The PDK used here is IHP SG13G2 with a modified .lib file: the timing, capacitance and power values were changed, while the .lef, .gds and wire RC files are unchanged. All results below are for the modified .lib, and differ from what the original PDK gives.

**src/rtl/event_packet_decoder.sv**
```systemverilog
// -----------------------------------------------------------------------------
// event_packet_decoder
//
// Receive side of the pixel-arbiter event stream. Each granted event word
// {row, col, pol} is captured into a one-word staging register, its polarity
// is checked (01 = ON, 10 = OFF are legal; 00 and 11 are not), and legal
// events are pushed into a small FIFO that is presented downstream on a
// valid/ready interface. A small FSM tracks arbitration groups delimited by
// grp_release_i and reports the number of legal events in each closed group.
//
// Optional feature (macro EVT_TIMESTAMP_EN): a free-running TS_W-bit cycle
// counter is sampled when a word is captured, stored with the FIFO entry and
// presented on ts_o together with the head event. Without the macro there is
// no counter, no timestamp storage and no ts_o port.
//
// Ports
//   clk_i          clock
//   reset_ni       asynchronous active-low reset
//   evt_valid_i    event word present this cycle
//   data_i         {row, col, pol} event word
//   grp_release_i  arbiter group-release pulse
//   evt_valid_o    FIFO head valid
//   evt_ready_i    sink accepts head
//   row_o/col_o    head row / column address
//   pol_o          head polarity, 1 = ON, 0 = OFF
//   grp_busy_o     group in progress
//   grp_done_o     one-cycle pulse when a group closes
//   grp_len_o      legal events in the last closed group (held)
//   err_cnt_o      illegal-polarity words seen (saturating)
//   drop_cnt_o     legal events lost to a full FIFO (saturating)
//   overflow_o     sticky: any drop since reset
//   ts_o           head timestamp (EVT_TIMESTAMP_EN only)
// -----------------------------------------------------------------------------
module event_packet_decoder #(
  parameter  int ROWS       = 16,
  parameter  int COLS       = 16,
  parameter  int POLARITY   = 2,
  parameter  int FIFO_DEPTH = 8,
  parameter  int CNT_W      = 8,
  parameter  int TS_W       = 16,
  localparam int ROW_W      = $clog2(ROWS),
  localparam int COL_W      = $clog2(COLS),
  localparam int WIDTH      = ROW_W + COL_W + POLARITY
) (
  input  logic             clk_i,
  input  logic             reset_ni,
  input  logic             evt_valid_i,
  input  logic [WIDTH-1:0] data_i,
  input  logic             grp_release_i,
  output logic             evt_valid_o,
  input  logic             evt_ready_i,
  output logic [ROW_W-1:0] row_o,
  output logic [COL_W-1:0] col_o,
  output logic             pol_o,
  output logic             grp_busy_o,
  output logic             grp_done_o,
  output logic [CNT_W-1:0] grp_len_o,
  output logic [CNT_W-1:0] err_cnt_o,
  output logic [CNT_W-1:0] drop_cnt_o,
  output logic             overflow_o
`ifdef EVT_TIMESTAMP_EN
  ,
  output logic [TS_W-1:0]  ts_o
`endif
);

  localparam int AW = $clog2(FIFO_DEPTH);

  localparam logic [CNT_W-1:0]    CNT_MAX = '1;
  localparam logic [CNT_W-1:0]    CNT_ONE = CNT_W'(1);
  localparam logic [AW:0]         PTR_ONE = (AW + 1)'(1);
  localparam logic [POLARITY-1:0] POL_ON  = POLARITY'(1);
  localparam logic [POLARITY-1:0] POL_OFF = POLARITY'(2);

  // One buffered event. Polarity is reduced to a single ON bit once legality
  // has been established, so illegal codes never reach the FIFO.
  typedef struct packed {
`ifdef EVT_TIMESTAMP_EN
    logic [TS_W-1:0]  ts;
`endif
    logic [ROW_W-1:0] row;
    logic [COL_W-1:0] col;
    logic             on;
  } entry_t;

  typedef enum logic {
    GRP_IDLE,
    GRP_COLLECT
  } grp_state_t;

  function automatic logic pol_legal(input logic [POLARITY-1:0] pol);
    return (pol == POL_ON) || (pol == POL_OFF);
  endfunction

  // Saturating increment by a single-bit amount.
  function automatic logic [CNT_W-1:0] sat_inc(input logic [CNT_W-1:0] cnt,
                                               input logic             inc);
    return (inc && (cnt != CNT_MAX)) ? cnt + CNT_ONE : cnt;
  endfunction

  // ---------------------------------------------------------------------------
  // Input word decode
  // ---------------------------------------------------------------------------
  logic [ROW_W-1:0]    in_row;
  logic [COL_W-1:0]    in_col;
  logic [POLARITY-1:0] in_pol;
  logic                in_legal;
  entry_t              cap_entry;

  assign in_row   = data_i[WIDTH-1 -: ROW_W];
  assign in_col   = data_i[POLARITY +: COL_W];
  assign in_pol   = data_i[POLARITY-1:0];
  assign in_legal = evt_valid_i & pol_legal(in_pol);

`ifdef EVT_TIMESTAMP_EN
  logic [TS_W-1:0] ts_cnt;

  always_ff @(posedge clk_i or negedge reset_ni) begin
    if (!reset_ni) begin
      ts_cnt <= '0;
    end else begin
      ts_cnt <= ts_cnt + TS_W'(1);
    end
  end
`endif

  // NOTE: every field gets a default before being overwritten so the
  // combinational block never holds a previous value and infers no latch.
  always_comb begin
    cap_entry     = '0;
    cap_entry.row = in_row;
    cap_entry.col = in_col;
    cap_entry.on  = (in_pol == POL_ON);
`ifdef EVT_TIMESTAMP_EN
    cap_entry.ts  = ts_cnt;
`endif
  end

  // ---------------------------------------------------------------------------
  // Capture stage: the word seen in cycle N is acted upon in cycle N+1.
  // ---------------------------------------------------------------------------
  logic   stg_valid;
  logic   stg_legal;
  entry_t stg_entry;

  // NOTE: sequential state uses non-blocking assignments so every register
  // samples pre-edge values regardless of statement or block order.
  always_ff @(posedge clk_i or negedge reset_ni) begin
    if (!reset_ni) begin
      stg_valid <= 1'b0;
      stg_legal <= 1'b0;
      stg_entry <= '0;
    end else begin
      stg_valid <= evt_valid_i;
      stg_legal <= in_legal;
      if (evt_valid_i) begin
        stg_entry <= cap_entry;
      end
    end
  end

  // ---------------------------------------------------------------------------
  // Event FIFO. Pointers carry one extra wrap bit: equal pointers mean empty,
  // pointers differing only in the wrap bit mean full.
  // ---------------------------------------------------------------------------
  logic [AW:0] wr_ptr;
  logic [AW:0] rd_ptr;
  entry_t      mem [FIFO_DEPTH];
  entry_t      head_entry;
  logic        fifo_empty;
  logic        fifo_full;
  logic        pop;
  logic        push;
  logic        drop;
  logic        err_inc;

  assign fifo_empty = (wr_ptr == rd_ptr);
  assign fifo_full  = (wr_ptr[AW] != rd_ptr[AW]) &&
                      (wr_ptr[AW-1:0] == rd_ptr[AW-1:0]);

  // A pop frees the slot being written when full, so the push is accepted.
  // There is no bypass: a push into an empty FIFO is not visible until the
  // next cycle, so it can never be popped in the cycle it is written.
  assign pop     = ~fifo_empty & evt_ready_i;
  assign push    = stg_valid & stg_legal & (~fifo_full | pop);
  assign drop    = stg_valid & stg_legal & fifo_full & ~pop;
  assign err_inc = stg_valid & ~stg_legal;

  always_ff @(posedge clk_i or negedge reset_ni) begin
    if (!reset_ni) begin
      wr_ptr <= '0;
      rd_ptr <= '0;
    end else begin
      if (push) begin
        wr_ptr <= wr_ptr + PTR_ONE;
      end
      if (pop) begin
        rd_ptr <= rd_ptr + PTR_ONE;
      end
    end
  end

  // NOTE: the storage array is not reset; the pointers alone define which
  // entries are meaningful, and head outputs are forced to zero when empty.
  always_ff @(posedge clk_i) begin
    if (push) begin
      mem[wr_ptr[AW-1:0]] <= stg_entry;
    end
  end

  assign head_entry  = mem[rd_ptr[AW-1:0]];
  assign evt_valid_o = ~fifo_empty;
  assign row_o       = fifo_empty ? '0   : head_entry.row;
  assign col_o       = fifo_empty ? '0   : head_entry.col;
  assign pol_o       = fifo_empty ? 1'b0 : head_entry.on;
`ifdef EVT_TIMESTAMP_EN
  assign ts_o        = fifo_empty ? '0   : head_entry.ts;
`endif

  // ---------------------------------------------------------------------------
  // Error / drop statistics
  // ---------------------------------------------------------------------------
  always_ff @(posedge clk_i or negedge reset_ni) begin
    if (!reset_ni) begin
      err_cnt_o  <= '0;
      drop_cnt_o <= '0;
      overflow_o <= 1'b0;
    end else begin
      err_cnt_o  <= sat_inc(err_cnt_o, err_inc);
      drop_cnt_o <= sat_inc(drop_cnt_o, drop);
      if (drop) begin
        overflow_o <= 1'b1;
      end
    end
  end

  // ---------------------------------------------------------------------------
  // Group tracking. Evaluated on the incoming word (capture time), so a legal
  // word arriving together with the release is counted into the closing group.
  // Legal words are counted whether or not the FIFO later accepts them.
  // ---------------------------------------------------------------------------
  grp_state_t       grp_state;
  logic [CNT_W-1:0] grp_cnt;

  assign grp_busy_o = (grp_state == GRP_COLLECT);

  always_ff @(posedge clk_i or negedge reset_ni) begin
    if (!reset_ni) begin
      grp_state  <= GRP_IDLE;
      grp_cnt    <= '0;
      grp_done_o <= 1'b0;
      grp_len_o  <= '0;
    end else begin
      grp_done_o <= 1'b0;
      unique case (grp_state)
        GRP_IDLE: begin
          if (grp_release_i && in_legal) begin
            // A one-word group that opens and closes in the same cycle.
            grp_len_o  <= sat_inc(grp_cnt, 1'b1);
            grp_done_o <= 1'b1;
          end else if (in_legal) begin
            grp_cnt   <= sat_inc(grp_cnt, 1'b1);
            grp_state <= GRP_COLLECT;
          end
        end
        GRP_COLLECT: begin
          if (grp_release_i) begin
            grp_len_o  <= sat_inc(grp_cnt, in_legal);
            grp_cnt    <= '0;
            grp_done_o <= 1'b1;
            grp_state  <= GRP_IDLE;
          end else begin
            grp_cnt <= sat_inc(grp_cnt, in_legal);
          end
        end
        default: begin
          grp_state <= GRP_IDLE;
          grp_cnt   <= '0;
        end
      endcase
    end
  end

endmodule

```
**config.mk**
```make
export PLATFORM = ihp-sg13g2
export DESIGN_NAME = event_packet_decoder
export DESIGN_NICKNAME = d
export VERILOG_FILES = /design/src/rtl/event_packet_decoder.sv
export SDC_FILE = /design/constraint.sdc
export NUM_CORES = 1
export LEC_CHECK = 0
export BUFFER_PORTS_ARGS = -buffer_cell sg13g2_buf_1
export CELL_PAD_IN_SITES_DETAIL_PLACEMENT = 1
export CELL_PAD_IN_SITES_GLOBAL_PLACEMENT = 2
export CORE_ASPECT_RATIO = 2
export CORE_MARGIN = 25
export CORE_UTILIZATION = 48
export CTS_BUF_LIST = sg13g2_buf_2 sg13g2_buf_4 sg13g2_buf_8
export CTS_CLUSTER_SIZE = 4
export DETAILED_ROUTE_END_ITERATION = 12
export GPL_TIMING_DRIVEN = 0
export HOLD_SLACK_MARGIN = 0.03
export LIB_FILES = /design/modified/sg13g2_stdcell_typ_1p20V_25C.lib
export PLACE_DENSITY = 0.95
export RECOVER_POWER = 50
export SYNTH_ARGS = -nofsm -noshare
export SYNTH_HDL_FRONTEND = slang
export SYNTH_SLANG_ARGS = --single-unit
export TNS_END_PERCENT = 30
```
**constraint.sdc**
```tcl
create_clock -name clk_i -period 2.31 [get_ports clk_i]
set_input_delay 0.231 -clock clk_i [delete_from_list [all_inputs] [get_ports clk_i]]
set_output_delay 0.231 -clock clk_i [all_outputs]
set_load 0.01 [all_outputs]
```
**ihp-sg13g2_excerpts/config.mk**
```make
# Excerpt of ihp-sg13g2/config.mk
# The design's config.mk overrides what is set with ?=.
export DONT_USE_CELLS += \
sg13g2_lgcp_1 \
sg13g2_sighold \
sg13g2_slgcp_1 \
sg13g2_dfrbp_2
export MIN_ROUTING_LAYER    ?= Metal2
export MAX_ROUTING_LAYER    ?= Metal5
```
**ihp-sg13g2_excerpts/tech.lef**
```lef
# Excerpt of ihp-sg13g2/lef/sg13g2_tech.lef
LAYER Metal2
  TYPE ROUTING ;
  DIRECTION VERTICAL ;
  PITCH 0.48 ;
  WIDTH 0.20 ;
END Metal2
LAYER Metal3
  TYPE ROUTING ;
  DIRECTION HORIZONTAL ;
  PITCH 0.42 ;
  WIDTH 0.20 ;
END Metal3
LAYER Metal4
  TYPE ROUTING ;
  DIRECTION VERTICAL ;
  PITCH 0.48 ;
  WIDTH 0.20 ;
END Metal4
LAYER Metal5
  TYPE ROUTING ;
  DIRECTION HORIZONTAL ;
  PITCH 0.42 ;
  WIDTH 0.20 ;
END Metal5
# Excerpt of ihp-sg13g2/lef/sg13g2_stdcell.lef
SITE CoreSite
  CLASS CORE ;
  SIZE 0.48 BY 3.78 ;
END CoreSite
```
**ihp-sg13g2_excerpts/setRC.tcl**
```tcl
# Excerpt of ihp-sg13g2/setRC.tcl
# Resistance in kohm and capacitance in pF, per um of wire. Final timing uses extracted values instead.
set_layer_rc -layer Metal2 -resistance 2.53519E-03 -capacitance 1.69121E-04
set_layer_rc -layer Metal3 -resistance 1.54329E-03 -capacitance 1.82832E-04
set_layer_rc -layer Metal4 -resistance 6.31424E-04 -capacitance 1.66454E-04
set_layer_rc -layer Metal5 -resistance 6.84051E-04 -capacitance 8.57431E-05
set_wire_rc -signal -resistance 2.07259E-03 -capacitance 1.73072E-04
set_wire_rc -clock -resistance 2.48603E-03 -capacitance 1.44812E-04
```
**ihp-sg13g2_excerpts/modified/cells.lib**
```liberty
/* modified .lib (not the original values) */
/* An excerpt, not the whole library; the values are the modified ones that the flow read. Cells:
   for some kinds of gate, the type with the most instances after synthesis. It also covers part of
   the worst setup path after layout. Delay tables are given for some arcs of that path, cut to the
   rows and columns near its slews and loads. Of an arc's conditions, only those that set its delay
   on the path are kept. The other tables are samples, cut to their first index points. Other cells,
   attributes and tables are omitted. */
/* /design/modified/sg13g2_stdcell_typ_1p20V_25C.lib (modified) */
library (sg13g2_stdcell_typ_1p20V_25C) {
  delay_model : table_lookup;
  capacitive_load_unit (1,pf);
  leakage_power_unit : "1pW";
  time_unit : "1ns";
  voltage_unit : "1V";
  nom_voltage : 1.2;
  power_lut_template (POWER_7x7ds1) {
    variable_1 : input_transition_time;
    variable_2 : total_output_net_capacitance;
  }
  lu_table_template (TIMING_DELAY_7x7ds1) {
    variable_1 : input_net_transition;
    variable_2 : total_output_net_capacitance;
  }
  power_lut_template (passive_POWER_7x1ds1) {
    variable_1 : input_transition_time;
  }
  cell (sg13g2_a21oi_1) {
    area : 9.072;
    cell_leakage_power : 105.319;
    pin (Y) {
      direction : "output";
      function : "!((A1*A2)+B1)";
      timing () {
        related_pin : "A1";
        timing_sense : negative_unate;
        timing_type : combinational;
        cell_rise (TIMING_DELAY_7x7ds1) {
          index_1 ("0.0186, 0.0966, 0.174");
          index_2 ("0.001, 0.0234");
          values ( \
            "0.0258006, 0.0982867", \
            "0.0399563, 0.116139", \
            "0.0477051, 0.131149" \
          );
        }
      }
    }
    pin (A1) {
      direction : "input";
      capacitance : 0.00204947;
    }
    pin (A2) {
      direction : "input";
      capacitance : 0.00207365;
    }
    pin (B1) {
      direction : "input";
      capacitance : 0.00195724;
    }
  }
  cell (sg13g2_and2_1) {
    area : 9.072;
    pin (X) {
      direction : "output";
      function : "(A*B)";
      timing () {
        related_pin : "A";
        timing_sense : positive_unate;
        timing_type : combinational;
        cell_rise (TIMING_DELAY_7x7ds1) {
          index_1 ("0.0186, 0.0966, 0.174");
          index_2 ("0.001, 0.0234");
          values ( \
            "0.0450823, 0.0918558", \
            "0.0669713, 0.114407", \
            "0.0813355, 0.129333" \
          );
        }
      }
    }
    pin (A) {
      direction : "input";
      capacitance : 0.00239001;
    }
    pin (B) {
      direction : "input";
      capacitance : 0.00238395;
    }
  }
  cell (sg13g2_and4_1) {
    area : 14.5152;
    cell_leakage_power : 194.444;
    pin (X) {
      direction : "output";
      function : "(A*B*C*D)";
    }
    pin (A) {
      direction : "input";
      capacitance : 0.00222758;
    }
    pin (B) {
      direction : "input";
      capacitance : 0.00234604;
    }
    pin (C) {
      direction : "input";
      capacitance : 0.00234172;
    }
    pin (D) {
      direction : "input";
      capacitance : 0.0023492;
    }
  }
  cell (sg13g2_buf_1) {
    area : 7.2576;
    cell_leakage_power : 107.007;
    pin (X) {
      direction : "output";
      function : "A";
      timing () {
        related_pin : "A";
        timing_sense : positive_unate;
        timing_type : combinational;
        cell_fall (TIMING_DELAY_7x7ds1) {
          index_1 ("0.0186, 0.0966");
          index_2 ("0.001, 0.0234");
          values ( \
            "0.0358348, 0.0733659", \
            "0.0581273, 0.0966525" \
          );
        }
      }
    }
    pin (A) {
      direction : "input";
      capacitance : 0.00183335;
    }
  }
  cell (sg13g2_dfrbpq_1) {
    area : 48.9888;
    cell_leakage_power : 816.826;
    pin (Q) {
      direction : "output";
      function : "IQ";
      timing () {
        related_pin : "CLK";
        timing_sense : non_unate;
        timing_type : rising_edge;
        cell_rise (TIMING_DELAY_7x7ds1) {
          index_1 ("0.0186, 0.0966");
          index_2 ("0.001, 0.0234, 0.039");
          values ( \
            "0.134428, 0.190538, 0.22779", \
            "0.166739, 0.223344, 0.260695" \
          );
        }
      }
    }
    pin (CLK) {
      direction : "input";
      capacitance : 0.00216035;
      internal_power () {
        rise_power (passive_POWER_7x1ds1) {
          index_1 ("0.0186, 0.0966, 0.174");
          values ( \
            "0.0114887, 0.0110869, 0.0111144" \
          );
        }
      }
    }
    pin (D) {
      direction : "input";
      capacitance : 0.0011073;
    }
    pin (RESET_B) {
      direction : "input";
      capacitance : 0.00396759;
    }
    ff (IQ,IQN) {
      clear : "RESET_B'";
      clocked_on : "CLK";
      next_state : "D";
    }
  }
  cell (sg13g2_inv_1) {
    area : 5.4432;
    cell_leakage_power : 62.3732;
    pin (Y) {
      direction : "output";
      function : "!(A)";
      timing () {
        related_pin : "A";
        timing_sense : negative_unate;
        timing_type : combinational;
        cell_rise (TIMING_DELAY_7x7ds1) {
          index_1 ("0.0186, 0.0966, 0.174");
          index_2 ("0.001, 0.0234");
          values ( \
            "0.0162461, 0.0670686", \
            "0.0314684, 0.100629", \
            "0.0390728, 0.127214" \
          );
        }
      }
    }
    pin (A) {
      direction : "input";
      capacitance : 0.00223661;
    }
  }
  cell (sg13g2_mux2_1) {
    area : 18.144;
    cell_leakage_power : 371.972;
    pin (X) {
      direction : "output";
      function : "(!S*A0)+(S*A1)";
      timing () {
        related_pin : "A0";
        timing_sense : positive_unate;
        timing_type : combinational;
        cell_rise (TIMING_DELAY_7x7ds1) {
          index_1 ("0.0186, 0.0966, 0.174");
          index_2 ("0.001, 0.0234, 0.039");
          values ( \
            "0.0474351, 0.0898365, 0.116489", \
            "0.068758, 0.111359, 0.138069", \
            "0.083268, 0.126405, 0.153201" \
          );
        }
      }
      internal_power () {
        related_pin : "S";
        rise_power (POWER_7x7ds1) {
          index_1 ("0.0186, 0.0966, 0.174");
          index_2 ("0.001, 0.0234, 0.039");
          values ( \
            "0.0116183, 0.0121054, 0.0121406", \
            "0.0115014, 0.0119638, 0.0120386", \
            "0.0114614, 0.0118333, 0.0119121" \
          );
        }
      }
    }
    pin (A0) {
      direction : "input";
      capacitance : 0.00191858;
    }
    pin (A1) {
      direction : "input";
      capacitance : 0.00199038;
    }
    pin (S) {
      direction : "input";
      capacitance : 0.00348471;
    }
  }
  cell (sg13g2_nand2b_1) {
    area : 9.072;
    cell_leakage_power : 144.052;
    pin (Y) {
      direction : "output";
      function : "!(!A_N*B)";
      timing () {
        related_pin : "A_N";
        timing_sense : positive_unate;
        timing_type : combinational;
        cell_rise (TIMING_DELAY_7x7ds1) {
          index_1 ("0.0186, 0.0966");
          index_2 ("0.001, 0.0234");
          values ( \
            "0.0505272, 0.114036", \
            "0.0828779, 0.14694" \
          );
        }
      }
    }
    pin (A_N) {
      direction : "input";
      capacitance : 0.0015471;
    }
    pin (B) {
      direction : "input";
      capacitance : 0.00208751;
    }
  }
  cell (sg13g2_nor2_1) {
    area : 7.2576;
    cell_leakage_power : 82.9235;
    pin (Y) {
      direction : "output";
      function : "!(A+B)";
      timing () {
        related_pin : "A";
        timing_sense : negative_unate;
        timing_type : combinational;
        cell_fall (TIMING_DELAY_7x7ds1) {
          index_1 ("0.0966, 0.174, 0.3294");
          index_2 ("0.001, 0.0234");
          values ( \
            "0.0401206, 0.0961327", \
            "0.0518801, 0.123743", \
            "0.0676188, 0.165399" \
          );
        }
      }
    }
    pin (A) {
      direction : "input";
      capacitance : 0.00212848;
    }
    pin (B) {
      direction : "input";
      capacitance : 0.00204334;
    }
  }
  cell (sg13g2_o21ai_1) {
    area : 9.072;
    cell_leakage_power : 219.087;
    pin (Y) {
      direction : "output";
      function : "!((A1+A2)*B1)";
      timing () {
        related_pin : "A1";
        timing_sense : negative_unate;
        timing_type : combinational;
        cell_rise (TIMING_DELAY_7x7ds1) {
          index_1 ("0.0186, 0.0966");
          index_2 ("0.001, 0.0234, 0.039");
          values ( \
            "0.0387681, 0.129704, 0.191971", \
            "0.055302, 0.148499, 0.21093" \
          );
        }
      }
    }
    pin (A1) {
      direction : "input";
      capacitance : 0.00289953;
    }
    pin (A2) {
      direction : "input";
      capacitance : 0.00287292;
    }
    pin (B1) {
      direction : "input";
      capacitance : 0.00276028;
    }
  }
  cell (sg13g2_or2_1) {
    area : 9.072;
    cell_leakage_power : 147.066;
    pin (X) {
      direction : "output";
      function : "(A+B)";
      timing () {
        related_pin : "A";
        timing_sense : positive_unate;
        timing_type : combinational;
        cell_rise (TIMING_DELAY_7x7ds1) {
          index_1 ("0.0186, 0.0966, 0.174");
          index_2 ("0.001, 0.0234, 0.039");
          values ( \
            "0.0394567, 0.0856387, 0.116042", \
            "0.0654713, 0.11202, 0.14246", \
            "0.0822479, 0.129405, 0.159816" \
          );
        }
      }
    }
    pin (A) {
      direction : "input";
      capacitance : 0.00167875;
    }
    pin (B) {
      direction : "input";
      capacitance : 0.00156204;
    }
  }
  cell (sg13g2_tiehi) {
    area : 7.2576;
    cell_leakage_power : 115.552;
    pin (L_HI) {
      direction : "output";
      function : "1";
    }
  }
  cell (sg13g2_xnor2_1) {
    area : 14.5152;
    cell_leakage_power : 208.401;
    pin (Y) {
      direction : "output";
      function : "!(A^B)";
      timing () {
        related_pin : "B";
        timing_sense : positive_unate;
        timing_type : combinational;
        when : "A";
        cell_rise (TIMING_DELAY_7x7ds1) {
          index_1 ("0.0186, 0.0966");
          index_2 ("0.001, 0.0234");
          values ( \
            "0.0599033, 0.118708", \
            "0.0882913, 0.148423" \
          );
        }
      }
      internal_power () {
        related_pin : "B";
        rise_power (POWER_7x7ds1) {
          index_1 ("0.0186, 0.0966");
          index_2 ("0.001, 0.0234, 0.039");
          values ( \
            "0.00668191, 0.00665414, 0.00650255", \
            "0.00639867, 0.0065311, 0.00649892" \
          );
        }
      }
    }
    pin (A) {
      direction : "input";
      capacitance : 0.00371038;
    }
    pin (B) {
      direction : "input";
      capacitance : 0.00335828;
    }
  }
}
```
# results with the modified .lib
* Use of the excerpt's cells after synthesis *
cells by type
  cell type         count  area of all instances (um2)
  dfrbpq_1          126    6,172.6
  mux2_1            88     1,596.7
  a21oi_1           25     226.8
  xnor2_1           22     319.3
  buf_1             22     159.7
  nor2_1            14     101.6
  nand2b_1          12     108.9
  inv_1             12     65.3
  and4_1            9      130.6
  and2_1            8      72.6
  o21ai_1           7      63.5
  or2_1             2      18.1
  tiehi             1      7.3
  other types (19)  125    1,894.2
  all cells         473    10,937.1

* Cell delays on the worst setup path of the routed design *
With extracted wires. A load is pins plus wire; the timer also models wire resistance, so a delay can differ from the table's value at that load.

start of the path
  path type = reg-to-output
  clock arrival at the launching flip-flop = 0.1783 ns

arc by arc
  cell type  timing arc  transitions  input wire delay (ns)  input transition (ns)  output load (pF)  cell delay (ns)  output arrival (ns)
  dfrbpq_1   CLK->Q      rise->rise   0.0000                 0.0162                 0.0097            0.1552           0.3335
  buf_8      A->X        rise->rise   0.0001                 0.0421                 0.0077            0.0475           0.3811
  buf_1      A->X        rise->rise   0.0000                 0.0127                 0.0320            0.0926           0.4738
  xnor2_1    B->Y        rise->rise   0.0007                 0.0925                 0.0058            0.0997           0.5742
  and3_1     A->X        rise->rise   0.0000                 0.0756                 0.0036            0.0830           0.6573
  buf_4      A->X        rise->rise   0.0000                 0.0238                 0.0252            0.0634           0.7207
  and2_1     A->X        rise->rise   0.0001                 0.0277                 0.0098            0.0660           0.7868
  buf_8      A->X        rise->rise   0.0001                 0.0357                 0.0387            0.0534           0.8403
  buf_1      A->X        rise->rise   0.0003                 0.0218                 0.0510            0.1312           0.9718
  nor2_1     A->Y        rise->fall   0.0011                 0.1442                 0.0046            0.0580           1.0309
  buf_1      A->X        fall->fall   0.0000                 0.0370                 0.0133            0.0617           1.0927

end of the path
  arrival = 1.0929 ns
  data required time = 2.0790 ns
  slack = 0.9861 ns

# results with the modified .lib
==> flow_summary.yaml <==
status:
  status: "finished with violations"
  violations: "fanout limit"
timing:
  hold_viol: 0
  tightest_slew_ps: 260
  period_needed_ps: 1320
  finalMaxSlewViolations: 0
  drv_fanout: 1
  finalSetupTns_ps: 0
  max_freq_mhz: 755
  slew_headroom: 0.896
  fin_skew_ps: 4.91
  rsz0062_at_grt: "false"
  period_share: 0.573
  finalSetupViolCount: 0
critical_path:
  crit_arrival_ps: 1090
  worst_path_max_delay_cell: "dfrbpq_1"
  worstSetupEndpointType: "primary output"
  cp.required_ps: 2080
  worst_setup_path_start_kind: "flop"
  crit_buf_inv: 6
  crit_type: "flop to primary output"
  reg2reg_depth: 8
  path_delay_family: "buffers and inverters"
  crit_chain: "buf_8 > buf_1 > xnor2_1 > and3_1 > buf_4 > and2_1 > buf_8 > buf_1 > nor2_1 > buf_1"
  crit_cells: 10
  path_common_cell: "buf_1"
  critPathMaxStageDelay_ps: 160
  crit_fanout: 8
synth:
  synth_area_leaders: "dfrbpq_1, mux2_1, mux4_1"
  avgSynthCellArea_um2: 23.1
  ys_types: 32
  ys_seq_area_frac: 0.564
  yosysTopAreaCell: "dfrbpq_1"
  synth_cells: 473
  synth_seq_cells: 126
  synth_ff_type: "dfrbpq_1"
  netlist.area_leader.share: 0.564
  synth_area_um2: 10900
  synth_warnings: 1
cts:
  clkTransAtPathRegs_ps: 20
  clk_path_buf_depth: 3
  cts_resized: 0
  post-cts-setup-buffer-count: 0
  root_buffer: "buf_8"
  holdBufCountCts: 0
  clk_latency_ps: 180
  htreeDepth: 5
  tritoncts: "built"
  cts_sinks: 126
  cts_buffers: 49
detailed_routing:
  finalWirelength_mm: 24.0
  ant_nets: 0
  drc: 0
  drt_iter0_markers: 252
  vias_per_cell: 6.53
  drtPass1Iterations: 4
  routed-via-count: 4454
  routedWlPerCell_um: 35.2
global_routing:
  grt_start_max_net_pins: 17
  grt_pass1_vias: 4699
  grt_antenna_before_repair: 0
  grt_pass1_wl_mm: 36.4
  gr-total-overflow: 0
  grt_use_total: 0.0821
place:
  gp_congestion: 0.509
  port_buffers: 50
  dp.cells: 631
  dpl_cell_area_um2: 12100
  dpl.hpwl_mm: 18.0
final_layout:
  stdcell_area_um2: 13200
  syn2layout_area_growth_pct: 21.1
  ff_latch_area_um2: 6170
  n_antenna_cell: 0
  layout-drive-gt1-share: 0.107
  fillers: 1347
  nets: 697
  stdcell_count: 682
  multiInputGateArea_um2: 4200
floorplanning:
  die_y_um: 263
  row_count: 56
  ios: 52
  die_w_um: 157
  tapCellCount: 0
  coreArea_um2: 22500
  dieArea_um2: 41300
  start_util: 0.487
power_and_ir_drop:
  power_density_nw_per_um2: 612
  irDropWorstVdd_mv: 4.75
  power_leakage_nw: 1080
hold_path:
  hold_depth: 1
  hp-class: "input port to flop"
run:
  cap_violations: 0
## flip-flops by register name (all words and copies together), names as in the netlist, 4 cells and up
register	count
drop_cnt_o	8
err_cnt_o	8
grp_cnt	8
grp_len_o	8
mem	72
rd_ptr	4
stg_entry	9
wr_ptr	4
## stage by stage
| stage | hold WS (ps) | setup WS (ps) | utilization | total power [mW] |
|---|---|---|---|---|
| after CTS | 109 | 949 | 0.590 | 8.14 |
| after floorplan | 218 | 1530 | - | 5.66 |
| after global routing | 103 | 877 | 0.590 | 8.44 |
| after detailed placement | 222 | 1150 | 0.538 | 6.28 |
| after global placement | 215 | 1100 | 0.526 | 6.12 |
| final | 122 | 986 | 0.590 | 8.11 |
## routing by layer
layer,share of wire,GRT usage,wire [um]
Metal5,0.00025,0,6
Metal4,0.042,0.00528,1020
Metal3,0.36,0.102,8550
Metal2,0.60,0.237,14400
## final timing paths
path	to	slack, ps	start
max	col_o[2]	990	wr_ptr[1]$_DFFE_PN0P_
min	stg_valid$_DFF_PN0_	120	evt_valid_i
max reg2reg	wr_ptr[3]$_DFFE_PN0P_	1170	wr_ptr[1]$_DFFE_PN0P_
min reg2reg	drop_cnt_o[7]$_DFFE_PN0P_	230	drop_cnt_o[7]$_DFFE_PN0P_
max in group asynchronous	drop_cnt_o[2]$_DFFE_PN0P_	1610	reset_ni
min in group asynchronous	grp_len_o[1]$_DFFE_PN0P_	310	reset_ni
## synthesized netlist by cell type, types with 8 or more instances
library cell,n
nor2_1,14
nand4_1,10
nand3_1,10
and2_1,8
mux4_1,18
nand2b_1,12
and4_1,9
a221oi_1,8
xnor2_1,22
a21oi_1,25
nand2_1,11
dfrbpq_1,126
buf_1,22
mux2_1,88
buf_2,15
nor2b_1,13
inv_1,12
## final cells by class
| cell class | count | share of cell area |
|---|---|---|
| Buffer | 45 | 0.0349 |
| Clock buffer | 49 | 0.0873 |
| Clock inverter | 2 | 0.000822 |
| Inverter | 14 | 0.00671 |
| Multi-Input combinational cell | 287 | 0.317 |
| Sequential cell | 126 | 0.466 |
| Tie cell | 72 | 0.0395 |
| Timing Repair Buffer | 87 | 0.0477 |
## logic make-up (layout without fill, tap and decap cells)
logic type                after synthesis  after routing  share of synthesized area
buffers and inverters                  59            197                     0.0509
DFF                                   126            126                      0.564
and+or+nand+nor                       110            110                     0.0984
muxes                                 106            106                      0.209
AOI/OAI and AO/OA                      46             46                     0.0438
other                                   1             72                   0.000664
xor gates and xnor gates               25             25                     0.0332
## power by group
part,switching (mW),internal [mW]
clock network,0.635,1.18
registers,0.234,4.05
logic,0.813,1.19
total,1.68,6.43
## layout by cell type (no fill, tap or decap)
cell type and instances:
o21ai_1 7, mux2_1 88, nor2b_1 13, and4_1 9, xnor2_1 22, nand3b_1 1
buf_1 111, buf_8 55, xor2_1 3, inv_8 1, nand4_1 10, tiehi 72
nor4_1 7, buf_4 2, a22oi_1 2, a221oi_1 8, nand2b_1 12, mux4_1 18
or2_1 2, nor2_1 14, nand2_1 11, nor4_2 2, and2_1 8, nand3_1 10
buf_2 13, nor3_1 7, a21o_1 4, a21oi_1 25, inv_1 15, and3_1 4
dfrbpq_1 126
No activity file was read; power rests on OpenSTA's default activity.
